This design was run with a modified .lib file in place of the original IHP SG13G2 PDK's. Gate delays, capacitances and power were changed (see the excerpt below), so these are not the results of the original IHP SG13G2. The PDK's .lef, .gds and wire RC files are unchanged.

$ cat src/rtl/l4_trigger_delayer_pkg.sv
// l4_trigger_delayer_pkg: shared widths, L4 source indices and channel state type
package l4_trigger_delayer_pkg;
    localparam int NUM_L4_DEF      = 5;
    localparam int DELAY_BITS_DEF  = 8;
    localparam int PRETRG_BITS_DEF = 4;
    localparam int L4_RF0 = 0;
    localparam int L4_RF1 = 1;
    localparam int L4_CPU = 2;
    localparam int L4_CAL = 3;
    localparam int L4_EXT = 4;
    typedef enum logic {CH_IDLE, CH_COUNT} ch_state_e;
endpackage

$ cat src/rtl/l4_delay_channel.sv
// l4_delay_channel: delays one L4 pulse by a latched count and latches its pretrigger
module l4_delay_channel
    import l4_trigger_delayer_pkg::*;
#(
    parameter int DELAY_BITS  = DELAY_BITS_DEF,
    parameter int PRETRG_BITS = PRETRG_BITS_DEF
) (
    input  logic                   clk_i,
    input  logic                   rst_n_i,
    input  logic                   trig_i,
    input  logic [DELAY_BITS-1:0]  delay_i,
    input  logic [PRETRG_BITS-1:0] pre_i,
    output logic                   emit_o,
    output logic                   busy_o,
    output logic                   drop_o,
    output logic [PRETRG_BITS-1:0] pre_o
);
    ch_state_e              state_q, state_d;
    logic [DELAY_BITS-1:0]  cnt_q, cnt_d;
    logic [PRETRG_BITS-1:0] pre_q, pre_d;
    logic                   drop_q, drop_d;

    // Next state: accept from IDLE, count down, emit at zero (a pulse on the emit edge reloads)
    always_comb begin
        state_d = state_q;
        cnt_d   = cnt_q;
        pre_d   = pre_q;
        drop_d  = 1'b0;
        emit_o  = 1'b0;
        case (state_q)
            CH_IDLE: if (trig_i) begin
                state_d = CH_COUNT;
                cnt_d   = delay_i;
                pre_d   = pre_i;
            end
            CH_COUNT: if (cnt_q != '0) begin
                cnt_d  = cnt_q - DELAY_BITS'(1);
                drop_d = trig_i;
            end else begin
                emit_o = 1'b1;
                if (trig_i) begin
                    cnt_d = delay_i;
                    pre_d = pre_i;
                end else begin
                    state_d = CH_IDLE;
                end
            end
            default: state_d = CH_IDLE;
        endcase
    end

    // State, counter, pretrigger latch and drop flag registers
    always_ff @(posedge clk_i or negedge rst_n_i) begin
        if (!rst_n_i) begin
            state_q <= CH_IDLE;
            cnt_q   <= '0;
            pre_q   <= '0;
            drop_q  <= 1'b0;
        end else begin
            state_q <= state_d;
            cnt_q   <= cnt_d;
            pre_q   <= pre_d;
            drop_q  <= drop_d;
        end
    end

    assign busy_o = (state_q == CH_COUNT);
    assign drop_o = drop_q;
    assign pre_o  = pre_q;
endmodule

$ cat src/rtl/l4_trigger_delayer.sv
// l4_trigger_delayer: per-L4 programmable trigger delay with merged mask/pretrigger event
module l4_trigger_delayer
    import l4_trigger_delayer_pkg::*;
#(
    parameter int NUM_L4      = NUM_L4_DEF,
    parameter int DELAY_BITS  = DELAY_BITS_DEF,
    parameter int PRETRG_BITS = PRETRG_BITS_DEF
) (
    input  logic                          clk_i,
    input  logic                          rst_n_i,
    input  logic [NUM_L4-1:0]             l4_trig_i,
    input  logic [DELAY_BITS*NUM_L4-1:0]  delay_vector_i,
    input  logic [PRETRG_BITS*NUM_L4-1:0] pretrigger_vector_i,
    output logic [NUM_L4-1:0]             l4_trig_o,
    output logic                          trig_o,
    output logic [NUM_L4-1:0]             trig_mask_o,
    output logic [PRETRG_BITS-1:0]        pretrigger_o,
    output logic [NUM_L4-1:0]             busy_o,
    output logic [NUM_L4-1:0]             drop_o
);
    logic [NUM_L4-1:0]      emit;
    logic [PRETRG_BITS-1:0] ch_pre [NUM_L4];
    logic [PRETRG_BITS-1:0] pre_d, pre_q;
    logic [NUM_L4-1:0]      l4_trig_q;
    logic                   trig_q;

    for (genvar k = 0; k < NUM_L4; k++) begin : g_ch
        l4_delay_channel #(
            .DELAY_BITS (DELAY_BITS),
            .PRETRG_BITS(PRETRG_BITS)
        ) u_ch (
            .clk_i  (clk_i),
            .rst_n_i(rst_n_i),
            .trig_i (l4_trig_i[k]),
            .delay_i(delay_vector_i[DELAY_BITS*k +: DELAY_BITS]),
            .pre_i  (pretrigger_vector_i[PRETRG_BITS*k +: PRETRG_BITS]),
            .emit_o (emit[k]),
            .busy_o (busy_o[k]),
            .drop_o (drop_o[k]),
            .pre_o  (ch_pre[k])
        );
    end

    // Largest latched pretrigger among channels emitting on this edge
    always_comb begin
        pre_d = '0;
        for (int k = 0; k < NUM_L4; k++)
            if (emit[k] && ch_pre[k] > pre_d) pre_d = ch_pre[k];
    end

    // Register the merged event so it lines up with the per-channel pulses
    always_ff @(posedge clk_i or negedge rst_n_i) begin
        if (!rst_n_i) begin
            l4_trig_q <= '0;
            trig_q    <= 1'b0;
            pre_q     <= '0;
        end else begin
            l4_trig_q <= emit;
            trig_q    <= |emit;
            pre_q     <= pre_d;
        end
    end

    assign l4_trig_o    = l4_trig_q;
    assign trig_mask_o  = l4_trig_q;
    assign trig_o       = trig_q;
    assign pretrigger_o = pre_q;
endmodule

$ cat config.mk
export PLATFORM = ihp-sg13g2
export DESIGN_NAME = l4_trigger_delayer
export DESIGN_NICKNAME = d
export VERILOG_FILES = /design/src/rtl/l4_trigger_delayer_pkg.sv /design/src/rtl/l4_delay_channel.sv /design/src/rtl/l4_trigger_delayer.sv
export SDC_FILE = /design/constraint.sdc
export NUM_CORES = 1
export LEC_CHECK = 0
export BUFFER_PORTS_ARGS = -buffer_cell sg13g2_buf_2
export CORE_MARGIN = 22
export CORE_UTILIZATION = 40
export CTS_BUF_LIST = sg13g2_buf_16
export DETAILED_ROUTE_END_ITERATION = 16
export LIB_FILES = /design/modified/sg13g2_stdcell_typ_1p20V_25C.lib
export PLACE_DENSITY = 0.69
export SYNTH_ARGS = -nofsm -noshare
export SYNTH_HDL_FRONTEND = slang
export SYNTH_SLANG_ARGS = --single-unit
$ cat constraint.sdc
create_clock -name clk_i -period 1.75 [get_ports clk_i]
set_input_delay 0.35 -clock clk_i [delete_from_list [all_inputs] [get_ports clk_i]]
set_output_delay 0.35 -clock clk_i [all_outputs]
set_load 0.05 [all_outputs]
$ cat ihp-sg13g2_excerpts/config.mk
# Excerpt of ihp-sg13g2/config.mk
# A value set with ?= is a default, which the design's own settings replace.
export DONT_USE_CELLS += \
sg13g2_lgcp_1 \
sg13g2_sighold \
sg13g2_slgcp_1 \
sg13g2_dfrbp_2
export MIN_ROUTING_LAYER    ?= Metal2
export MAX_ROUTING_LAYER    ?= Metal5
$ cat ihp-sg13g2_excerpts/tech.lef
# Excerpt of ihp-sg13g2/lef/sg13g2_tech.lef
LAYER Metal1
  TYPE ROUTING ;
  DIRECTION HORIZONTAL ;
  PITCH 0.42 ;
  WIDTH 0.16 ;
END Metal1
LAYER Metal2
  TYPE ROUTING ;
  DIRECTION VERTICAL ;
  PITCH 0.48 ;
  WIDTH 0.20 ;
END Metal2
LAYER Metal3
  TYPE ROUTING ;
  DIRECTION HORIZONTAL ;
  PITCH 0.42 ;
  WIDTH 0.20 ;
END Metal3
LAYER Metal4
  TYPE ROUTING ;
  DIRECTION VERTICAL ;
  PITCH 0.48 ;
  WIDTH 0.20 ;
END Metal4
LAYER Metal5
  TYPE ROUTING ;
  DIRECTION HORIZONTAL ;
  PITCH 0.42 ;
  WIDTH 0.20 ;
END Metal5
# Excerpt of ihp-sg13g2/lef/sg13g2_stdcell.lef
SITE CoreSite
  CLASS CORE ;
  SIZE 0.48 BY 3.78 ;
END CoreSite
$ cat ihp-sg13g2_excerpts/setRC.tcl
# Excerpt of ihp-sg13g2/setRC.tcl
# Resistance in kohm and capacitance in pF, per um of wire. Final timing uses extracted values instead.
set_layer_rc -layer Metal2 -resistance 2.53519E-03 -capacitance 1.69121E-04
set_layer_rc -layer Metal3 -resistance 1.54329E-03 -capacitance 1.82832E-04
set_layer_rc -layer Metal4 -resistance 6.31424E-04 -capacitance 1.66454E-04
set_layer_rc -layer Metal5 -resistance 6.84051E-04 -capacitance 8.57431E-05
set_wire_rc -signal -resistance 2.07259E-03 -capacitance 1.73072E-04
set_wire_rc -clock -resistance 2.48603E-03 -capacitance 1.44812E-04
$ cat ihp-sg13g2_excerpts/modified/cells.lib
/* modified .lib: these are not the original PDK's values */
/* Excerpt of the modified library that the flow read. It holds, for a selection of cell families,
   the type with the most total area after synthesis. Some cells of the worst setup path after
   layout are included. Some of that path's arcs have their delay table, with only the index points
   near the path's slews and loads. Where several tables fit an arc's edges, the slowest sets its
   delay; tables that set no delay on this path are left out. The other tables are samples, cut to
   their first index points. Other cells, attributes and tables are omitted. */
/* /design/modified/sg13g2_stdcell_typ_1p20V_25C.lib (modified) */
library (sg13g2_stdcell_typ_1p20V_25C) {
  delay_model : table_lookup;
  capacitive_load_unit (1,pf);
  leakage_power_unit : "1pW";
  time_unit : "1ns";
  voltage_unit : "1V";
  input_threshold_pct_fall : 50;
  input_threshold_pct_rise : 50;
  nom_voltage : 1.2;
  output_threshold_pct_fall : 50;
  output_threshold_pct_rise : 50;
  slew_lower_threshold_pct_fall : 20;
  slew_lower_threshold_pct_rise : 20;
  slew_upper_threshold_pct_fall : 80;
  slew_upper_threshold_pct_rise : 80;
  power_lut_template (POWER_7x7ds1) {
    variable_1 : input_transition_time;
    variable_2 : total_output_net_capacitance;
  }
  lu_table_template (TIMING_DELAY_7x7ds1) {
    variable_1 : input_net_transition;
    variable_2 : total_output_net_capacitance;
  }
  power_lut_template (passive_POWER_7x1ds1) {
    variable_1 : input_transition_time;
  }
  cell (sg13g2_a221oi_1) {
    area : 14.5152;
    pin (Y) {
      direction : "output";
      function : "!((A1*A2)+(B1*B2)+C1)";
      max_capacitance : 0.3;
      timing () {
        related_pin : "B2";
        timing_sense : negative_unate;
        timing_type : combinational;
        when : "(A1 * !A2 * B1 * !C1)";
        cell_rise (TIMING_DELAY_7x7ds1) {
          index_1 ("0.0186, 0.0966");
          index_2 ("0.001, 0.0234, 0.039");
          values ( \
            "0.0901622, 0.257796, 0.373089", \
            "0.114464, 0.283576, 0.399148" \
          );
        }
      }
    }
    pin (A1) {
      direction : "input";
      capacitance : 0.00243257;
    }
    pin (A2) {
      direction : "input";
      capacitance : 0.00246203;
    }
    pin (B1) {
      direction : "input";
      capacitance : 0.00239811;
    }
    pin (B2) {
      direction : "input";
      capacitance : 0.00247688;
    }
    pin (C1) {
      direction : "input";
      capacitance : 0.00234184;
    }
  }
  cell (sg13g2_a22oi_1) {
    area : 10.8486;
    cell_leakage_power : 176.359;
    pin (Y) {
      direction : "output";
      function : "!((A1*A2)+(B1*B2))";
      max_capacitance : 0.3;
    }
    pin (A1) {
      direction : "input";
      capacitance : 0.00254496;
    }
    pin (A2) {
      direction : "input";
      capacitance : 0.00253847;
    }
    pin (B1) {
      direction : "input";
      capacitance : 0.00249105;
    }
    pin (B2) {
      direction : "input";
      capacitance : 0.00247262;
    }
  }
  cell (sg13g2_and2_1) {
    area : 9.072;
    cell_leakage_power : 288.981;
    pin (X) {
      direction : "output";
      function : "(A*B)";
      max_capacitance : 0.3;
    }
    pin (A) {
      direction : "input";
      capacitance : 0.00277139;
    }
    pin (B) {
      direction : "input";
      capacitance : 0.00276437;
    }
  }
  cell (sg13g2_and3_1) {
    area : 12.7008;
    pin (X) {
      direction : "output";
      function : "(A*B*C)";
      max_capacitance : 0.3;
      timing () {
        related_pin : "A";
        timing_sense : positive_unate;
        timing_type : combinational;
        cell_fall (TIMING_DELAY_7x7ds1) {
          index_1 ("0.0186, 0.0966");
          index_2 ("0.001, 0.0234, 0.039");
          values ( \
            "0.0392152, 0.076284, 0.0990334", \
            "0.0617801, 0.0998055, 0.122623" \
          );
        }
      }
    }
    pin (A) {
      direction : "input";
      capacitance : 0.00276393;
    }
    pin (B) {
      direction : "input";
      capacitance : 0.00274071;
    }
    pin (C) {
      direction : "input";
      capacitance : 0.0027495;
    }
  }
  cell (sg13g2_buf_1) {
    area : 7.2576;
    cell_leakage_power : 178.714;
    pin (X) {
      direction : "output";
      function : "A";
      max_capacitance : 0.3;
    }
    pin (A) {
      direction : "input";
      capacitance : 0.00192388;
    }
  }
  cell (sg13g2_buf_2) {
    area : 9.072;
    pin (X) {
      direction : "output";
      function : "A";
      max_capacitance : 0.6;
      timing () {
        related_pin : "A";
        timing_sense : positive_unate;
        timing_type : combinational;
        cell_fall (TIMING_DELAY_7x7ds1) {
          index_1 ("0.0966, 0.174");
          index_2 ("0.001, 0.0468");
          values ( \
            "0.0924623, 0.152142", \
            "0.115123, 0.176612" \
          );
        }
      }
    }
    pin (A) {
      direction : "input";
      capacitance : 0.00222637;
    }
  }
  cell (sg13g2_dfrbpq_1) {
    area : 48.9888;
    cell_leakage_power : 786.195;
    pin (Q) {
      direction : "output";
      function : "IQ";
      max_capacitance : 0.3;
    }
    pin (CLK) {
      direction : "input";
      capacitance : 0.00274198;
      internal_power () {
        rise_power (passive_POWER_7x1ds1) {
          index_1 ("0.0186, 0.0966");
          values ( \
            "0.0055234, 0.00533025" \
          );
        }
      }
    }
    pin (D) {
      direction : "input";
      capacitance : 0.00140542;
    }
    pin (RESET_B) {
      direction : "input";
      capacitance : 0.00503579;
    }
    ff (IQ,IQN) {
      clear : "RESET_B'";
      clocked_on : "CLK";
      next_state : "D";
    }
  }
  cell (sg13g2_dfrbpq_2) {
    area : 50.8032;
    pin (Q) {
      direction : "output";
      function : "IQ";
      max_capacitance : 0.6;
      timing () {
        related_pin : "CLK";
        timing_sense : non_unate;
        timing_type : rising_edge;
        cell_fall (TIMING_DELAY_7x7ds1) {
          index_1 ("0.0186, 0.0966, 0.174");
          index_2 ("0.001, 0.0468, 0.078");
          values ( \
            "0.111753, 0.153543, 0.177033", \
            "0.13693, 0.178672, 0.202187", \
            "0.153891, 0.195629, 0.219147" \
          );
        }
      }
    }
    pin (CLK) {
      direction : "input";
      capacitance : 0.00275127;
    }
    pin (D) {
      direction : "input";
      capacitance : 0.00140905;
    }
    pin (RESET_B) {
      direction : "input";
      capacitance : 0.00507941;
    }
    ff (IQ,IQN) {
      clear : "RESET_B'";
      clocked_on : "CLK";
      next_state : "D";
    }
  }
  cell (sg13g2_inv_1) {
    area : 5.4432;
    cell_leakage_power : 100.805;
    pin (Y) {
      direction : "output";
      function : "!(A)";
      max_capacitance : 0.3;
      timing () {
        related_pin : "A";
        timing_sense : negative_unate;
        timing_type : combinational;
        cell_rise (TIMING_DELAY_7x7ds1) {
          index_1 ("0.0186, 0.0966");
          index_2 ("0.001, 0.0234, 0.039");
          values ( \
            "0.0250889, 0.103574, 0.156327", \
            "0.0485967, 0.155402, 0.210257" \
          );
        }
      }
    }
    pin (A) {
      direction : "input";
      capacitance : 0.00249468;
    }
  }
  cell (sg13g2_mux2_1) {
    area : 18.144;
    cell_leakage_power : 337.484;
    pin (X) {
      direction : "output";
      function : "(!S*A0)+(S*A1)";
      max_capacitance : 0.3;
      timing () {
        related_pin : "S";
        timing_sense : negative_unate;
        timing_type : combinational;
        when : "(A0 * !A1)";
        cell_rise (TIMING_DELAY_7x7ds1) {
          index_1 ("0.0186, 0.0966");
          index_2 ("0.001, 0.0234, 0.039");
          values ( \
            "0.130585, 0.208829, 0.25819", \
            "0.168215, 0.246576, 0.295954" \
          );
        }
      }
      internal_power () {
        related_pin : "S";
        rise_power (POWER_7x7ds1) {
          index_1 ("0.0186, 0.0966");
          index_2 ("0.001, 0.0234");
          values ( \
            "0.00471992, 0.00491783", \
            "0.00467242, 0.0048603" \
          );
        }
      }
    }
    pin (A0) {
      direction : "input";
      capacitance : 0.0030308;
    }
    pin (A1) {
      direction : "input";
      capacitance : 0.00314422;
    }
    pin (S) {
      direction : "input";
      capacitance : 0.00550484;
    }
  }
  cell (sg13g2_nand2_1) {
    area : 7.2576;
    cell_leakage_power : 115.369;
    pin (Y) {
      direction : "output";
      function : "!(A*B)";
      max_capacitance : 0.3;
    }
    pin (A) {
      direction : "input";
      capacitance : 0.00317452;
    }
    pin (B) {
      direction : "input";
      capacitance : 0.00327593;
    }
  }
  cell (sg13g2_nand3_1) {
    area : 9.072;
    pin (Y) {
      direction : "output";
      function : "!(A*B*C)";
      max_capacitance : 0.3;
      timing () {
        related_pin : "B";
        timing_sense : negative_unate;
        timing_type : combinational;
        cell_fall (TIMING_DELAY_7x7ds1) {
          index_1 ("0.0186, 0.0966");
          index_2 ("0.001, 0.0234");
          values ( \
            "0.0474502, 0.167892", \
            "0.0705778, 0.198528" \
          );
        }
      }
    }
    pin (A) {
      direction : "input";
      capacitance : 0.00316775;
    }
    pin (B) {
      direction : "input";
      capacitance : 0.00331044;
    }
    pin (C) {
      direction : "input";
      capacitance : 0.00327709;
    }
  }
  cell (sg13g2_nor2_1) {
    area : 7.2576;
    cell_leakage_power : 87.0697;
    pin (Y) {
      direction : "output";
      function : "!(A+B)";
      max_capacitance : 0.3;
    }
    pin (A) {
      direction : "input";
      capacitance : 0.00258458;
    }
    pin (B) {
      direction : "input";
      capacitance : 0.0024812;
    }
  }
  cell (sg13g2_nor4_2) {
    area : 21.7728;
    pin (Y) {
      direction : "output";
      function : "!(A+B+C+D)";
      max_capacitance : 0.6;
      timing () {
        related_pin : "A";
        timing_sense : negative_unate;
        timing_type : combinational;
        cell_rise (TIMING_DELAY_7x7ds1) {
          index_1 ("0.0186, 0.0966");
          index_2 ("0.001, 0.0468");
          values ( \
            "0.0800669, 0.278002", \
            "0.0983952, 0.296726" \
          );
        }
      }
    }
    pin (A) {
      direction : "input";
      capacitance : 0.00489505;
    }
    pin (B) {
      direction : "input";
      capacitance : 0.00485959;
    }
    pin (C) {
      direction : "input";
      capacitance : 0.00482125;
    }
    pin (D) {
      direction : "input";
      capacitance : 0.00470387;
    }
  }
  cell (sg13g2_o21ai_1) {
    area : 9.072;
    cell_leakage_power : 132.972;
    pin (Y) {
      direction : "output";
      function : "!((A1+A2)*B1)";
      max_capacitance : 0.3;
      timing () {
        related_pin : "B1";
        timing_sense : negative_unate;
        timing_type : combinational;
        when : "(!A1 * A2)";
        cell_fall (TIMING_DELAY_7x7ds1) {
          index_1 ("0.0186, 0.0966");
          index_2 ("0.001, 0.0234");
          values ( \
            "0.0271739, 0.111625", \
            "0.0456736, 0.146765" \
          );
        }
      }
      internal_power () {
        related_pin : "B1";
        rise_power (POWER_7x7ds1) {
          index_1 ("0.0186, 0.0966, 0.174");
          index_2 ("0.001, 0.0234, 0.039");
          values ( \
            "0.0009839, 0.00128227, 0.00127784", \
            "0.000894797, 0.00114514, 0.00116778", \
            "0.000980941, 0.0010611, 0.00114032" \
          );
        }
      }
    }
    pin (A1) {
      direction : "input";
      capacitance : 0.00262981;
    }
    pin (A2) {
      direction : "input";
      capacitance : 0.00260567;
    }
    pin (B1) {
      direction : "input";
      capacitance : 0.00250351;
    }
  }
  cell (sg13g2_or2_1) {
    area : 9.072;
    cell_leakage_power : 220.598;
    pin (X) {
      direction : "output";
      function : "(A+B)";
      max_capacitance : 0.3;
      timing () {
        related_pin : "A";
        timing_sense : positive_unate;
        timing_type : combinational;
        cell_rise (TIMING_DELAY_7x7ds1) {
          index_1 ("0.0186, 0.0966, 0.174");
          index_2 ("0.001, 0.0234");
          values ( \
            "0.0496027, 0.10766", \
            "0.0823068, 0.140825", \
            "0.103397, 0.16268" \
          );
        }
      }
    }
    pin (A) {
      direction : "input";
      capacitance : 0.00180219;
    }
    pin (B) {
      direction : "input";
      capacitance : 0.0016769;
    }
  }
  cell (sg13g2_xnor2_1) {
    area : 14.5152;
    cell_leakage_power : 346.685;
    pin (Y) {
      direction : "output";
      function : "!(A^B)";
      max_capacitance : 0.3;
      timing () {
        related_pin : "A";
        timing_sense : non_unate;
        timing_type : combinational;
        cell_rise (TIMING_DELAY_7x7ds1) {
          index_1 ("0.0186, 0.0966, 0.174");
          index_2 ("0.001, 0.0234, 0.039");
          values ( \
            "0.0565719, 0.193872, 0.287401", \
            "0.0852153, 0.227326, 0.321234", \
            "0.103009, 0.256222, 0.350941" \
          );
        }
      }
    }
    pin (A) {
      direction : "input";
      capacitance : 0.00505961;
    }
    pin (B) {
      direction : "input";
      capacitance : 0.00457948;
    }
  }
}
The following results are with the modified .lib, not the original.
==> Cells and area after synthesis, for the excerpt's cell types <==
{ "synth_cell_usage": {"columns": ["cell", "n", "area_um2"], "rows": [
  ["dfrbpq_1", 80, 3919.1],
  ["mux2_1", 26, 471.7],
  ["o21ai_1", 52, 471.7],
  ["buf_1", 55, 399.2],
  ["nand2_1", 52, 377.4],
  ["nor2_1", 45, 326.6],
  ["a22oi_1", 25, 271.2],
  ["nand3_1", 27, 244.9],
  ["and2_1", 21, 190.5],
  ["a221oi_1", 13, 188.7],
  ["inv_1", 30, 163.3],
  ["and3_1", 8, 101.6],
  ["nor4_2", 3, 65.3],
  ["xnor2_1", 4, 58.1],
  ["or2_1", 6, 54.4],
  ["buf_2", 2, 18.1],
  ["types not in the excerpt (18)", 142, 1480.6],
  ["total", 591, 8802.5]
]} }

==> Slew, load and delay along the final worst setup path <==
Extracted parasitics: loads include the wires, and delays are computed at the effective capacitance, not at the whole load.
{ "layout_launch": {"kind": "register -> register", "launch_clk_at_ns": 0.1824} }
{ "layout_path_arcs": {"columns": ["cell", "arc", "edge_in_out", "wire_delay_in_ns", "input_transition_ns", "fanout", "load_cap_pF", "arc_delay_ns", "out_arrival_ns"], "rows": [
  ["dfrbpq_2", "CLK -> Q", "rise -> fall", 0.0000, 0.0209, 2, 0.0115, 0.1221, 0.3045],
  ["nor4_2", "A -> Y", "fall -> rise", 0.0001, 0.0208, 2, 0.0074, 0.1080, 0.4126],
  ["nand3_1", "B -> Y", "rise -> fall", 0.0000, 0.0877, 2, 0.0082, 0.1086, 0.5212],
  ["a221oi_1", "B2 -> Y", "fall -> rise", 0.0001, 0.0867, 2, 0.0074, 0.1596, 0.6809],
  ["buf_2", "A -> X", "rise -> rise", 0.0001, 0.1332, 1, 0.0090, 0.1116, 0.7926],
  ["a21oi_2", "A2 -> Y", "rise -> fall", 0.0002, 0.0326, 4, 0.0190, 0.0709, 0.8636],
  ["mux2_1", "S -> X", "fall -> rise", 0.0002, 0.0707, 2, 0.0102, 0.1877, 1.0515],
  ["a21o_1", "A2 -> X", "rise -> rise", 0.0001, 0.0649, 1, 0.0058, 0.1004, 1.1520],
  ["a21o_2", "A2 -> X", "rise -> rise", 0.0001, 0.0329, 6, 0.0318, 0.1243, 1.2764],
  ["nand4_1", "C -> Y", "rise -> fall", 0.0006, 0.0676, 3, 0.0114, 0.1592, 1.4363],
  ["buf_2", "A -> X", "fall -> fall", 0.0001, 0.1396, 3, 0.0148, 0.1232, 1.5597],
  ["and3_1", "A -> X", "fall -> fall", 0.0001, 0.0363, 1, 0.0050, 0.0510, 1.6108],
  ["nor3_1", "A -> Y", "fall -> rise", 0.0001, 0.0181, 1, 0.0062, 0.0880, 1.6989],
  ["o21ai_1", "B1 -> Y", "rise -> fall", 0.0001, 0.0835, 1, 0.0057, 0.0633, 1.7623],
  ["mux2_1", "A0 -> X", "fall -> fall", 0.0001, 0.0548, 1, 0.0025, 0.1320, 1.8944]
]} }
{ "layout_path_end": {"arrival_time_ns": 1.8944, "required_ns": 1.8605, "setup_slack_ns": -0.0340} }

The following results are with the modified .lib, not the original.
==> flow_summary.yaml <==
worst_setup_path:
  crit_arrival_ps: 1890
  path_class: "flop to flop"
  worstPathCellList: "nor4_2 -> nand3_1 -> a221oi_1 -> buf_2 -> a21oi_2 -> mux2_1 -> a21o_1 -> a21o_2 -> nand4_1 -> buf_2 -> and3_1 -> nor3_1 -> o21ai_1 -> mux2_1"
  crit_path_max_incr_delay_ps: 190
  cp_slowest_cell: "mux2_1"
  path_delay_family: "simple AND/OR/NAND/NOR gates"
  worstPathRequired_ps: 1860
  start_kind: "flop"
  end_kind: "flop"
  crit_buf_inv: 2
  crit_path_max_fanout: 6
synth:
  yosysWarnings: 1
  synth.area.top_cells: "dfrbpq_1 (45%), mux2_1 (5.4%), o21ai_1 (5.4%)"
  synthCells: 591
  synth_cell_type_count: 34
  ys_ff_latch: 80
  synth_area_per_cell_um2: 14.9
  seq_area_frac_synth: 0.445
  synth_area_mm2: 0.00880
  syn_nets: 658
  synth_top_cell_by_area: "dfrbpq_1"
  netlist.area_leader.share: 0.445
layout:
  n_antenna_cell: 0
  postLayoutCellArea_mm2: 0.0105
  area_growth_pct: 19.6
  layout-drive-gt1-share: 0.174
  final_nets: 787
hold_path:
  hp-class: "flop to flop"
floorplan:
  fp.dieW_um: 192
  start_util: 0.404
  num_rows: 39
  die_area_mm2: 0.0370
  die_h_um: 192
  core_area_mm2: 0.0218
  n_tap_cell: 0
  ios: 92
cts:
  cts.hold.buffers_added: 0
  cts_root_buf: "buf_16"
  cts_tree: "done"
  htree_levels: 4
  numCtsBuffers: 17
  numClockSinks: 80
  clkLatencyLatePin_ps: 190
  cts_buffer_depth: 2
  path_clk_slew_ps: 20
sta:
  tns_ps: -34.0
  rsz0062_at_grt: "true"
  hold_viol_final: 0
  maxSlewViolCount: 0
  finalClockSkew_ps: 8.73
  max_freq_ghz: 0.561
  setup_viol: 1
  worst_pin_slew_ps: 203
  setup_slack_ps: -34.0
  fanout_violations: 1
  slew_headroom: 0.919
  fin_crit_sh: 1.02
  fin_crit_ps: 1780
  fin_hold_ws_ps: 201
detailed_routing:
  vias: 4579
  ant_nets: 0
  vias_per_cell: 6.38
  drc_errors: 0
  drt_wl_total_mm: 18.3
  drtPass1Iterations: 4
  wire_per_inst_um: 25.5
  initialDrtViolationCount: 269
placed_design:
  hpwl_mm: 14.7
  place_ws_ps: -80.8
  placed_area_mm2: 0.00968
  place_congestion: 0.527
  portBuffers: 91
grt:
  antenna_found_initial: 0
  track_usage: 0.0669
  grt_pass1_vias: 4596
  grt_pass1_wl_mm: 28.7
  grt_overflow: 0
  grt_max_degree: 17
pwr:
  vdd_drop_max_mv: 5.39
  leakage_nw: 1090
  power_w: 0.00458
  power_density_mw_per_mm2: 435
outcome:
  violations: "fanout limit, setup timing"
  status: "finished with violations"
run:
  max_cap_viol_count: 0
logic make-up (layout without fill, tap and decap cells):
kind of cell           count (synthesis)  after routing  synth area share
AO/OA/AOI/OAI                        124            124             0.145
XOR/XNOR                               5              5           0.00824
buffers and inverters                 91            218            0.0746
flip-flops                            80             80             0.445
multiplexers                          26             26            0.0536
AND/OR/NAND/NOR                      265            265             0.273
worst paths after layout:
| path | startpoint | to | slack (ps) | depth (start not counted) |
|---|---|---|---|---|
| max reg2reg | g_ch[0].u_ch.cnt_q[2] | pretrigger_o[0] | -30 | 14 |
| min in group asynchronous | rst_n_i | g_ch[4].u_ch.cnt_q[0] | 350 | 1 |
| max | g_ch[0].u_ch.cnt_q[2] | pretrigger_o[0] | -30 | 14 |
| max in group asynchronous | rst_n_i | g_ch[1].u_ch.pre_o[2] | 930 | 3 |
| min reg2reg | g_ch[3].u_ch.cnt_q[6] | g_ch[3].u_ch.cnt_q[6] | 200 | 2 |
| min | g_ch[3].u_ch.cnt_q[6] | g_ch[3].u_ch.cnt_q[6] | 200 | 2 |
cells in the final DEF, fill, tap and decap left out, types with 6 or more instances in the layout:
cell type,count
buf_2,96
dfrbpq_1,78
buf_1,74
o21ai_1,52
nand2_1,52
nor2_1,45
nand2b_1,30
inv_1,29
nand3_1,27
mux2_1,26
a22oi_1,25
a21oi_1,24
and2_1,21
nor2b_1,20
nor3_1,19
buf_16,17
a221oi_1,13
nor4_1,8
a21o_1,8
and3_1,8
nand4_1,8
or2_1,6
nand3b_1,6
tightest hold or removal path, stage by stage (launching register included):
cell	delay [ps]
dfrbpq_1	120
nand2_1	30
o21ai_1	30
per-stage QoR:
stage | util | std cells
after CTS | 0.481 | 714
after floorplan | - | 591
after global routing | 0.483 | 718
final | 0.483 | 718
after global placement | 0.444 | 695
after detailed placement | 0.444 | 695
flip-flops by register name, indices dropped and copies added, names as in the netlist:
signal,cells
g_ch.u_ch.busy_o,5
g_ch.u_ch.cnt_q,40
g_ch.u_ch.drop_o,5
g_ch.u_ch.pre_o,20
l4_trig_o,5
pretrigger_o,4
trig_o,1
layer usage:
metal | track usage | vias up | wire [um]
Metal2 | 0.176 | 2069 | 9800
Metal4 | 0.00110 | 0 | 916
Metal5 | 0 | - | 0
Metal1 | - | 2349 | -
Metal3 | 0.0993 | 161 | 7580
cells in the mapped netlist:
library cell and count:
buf_8 2, buf_1 55, a21oi_1 24, nor4_2 3
or3_1 4, nand2b_2 1, nor3_1 19, nand4_1 8
a21oi_2 1, a221oi_1 13, xnor2_1 4, inv_1 30
buf_4 2, a22oi_1 25, nand3b_1 6, and3_1 8
buf_2 2, and4_1 3, a21o_2 1, nor2_1 45
mux2_1 26, a21o_1 8, dfrbpq_1 80, or4_1 2
o21ai_1 52, xor2_1 1, nor2b_1 20, or2_1 6
nand3_1 27, nor3_2 1, nand2b_1 30, nor4_1 9
nand2_1 52, and2_1 21
power by group:
part / total [W] / internal [W] / switching, W
logic: 0.00148 / 0.000515 / 0.000962
registers: 0.00188 / 0.00163 / 0.000257
clock network: 0.00122 / 0.000686 / 0.000531
layout make-up:
type / count / area (um2)
clock buffers: 17 / 771
fillers: 1308 / 11300
inverters: 30 / 165
multi-input cells: 420 / 4240
flip-flops and latches: 80 / 3920
repair buffers: 171 / 1430
repair_timing:
| action | CTS | global route |
|---|---|---|
| gates resized for setup | 1 | 8 |
| pin swaps | 4 | 10 |
| setup buffers | 2 | 4 |
| endpoints found under the setup margin | 2 | 2 |
Note: power is estimated with default switching activity, not from simulation.
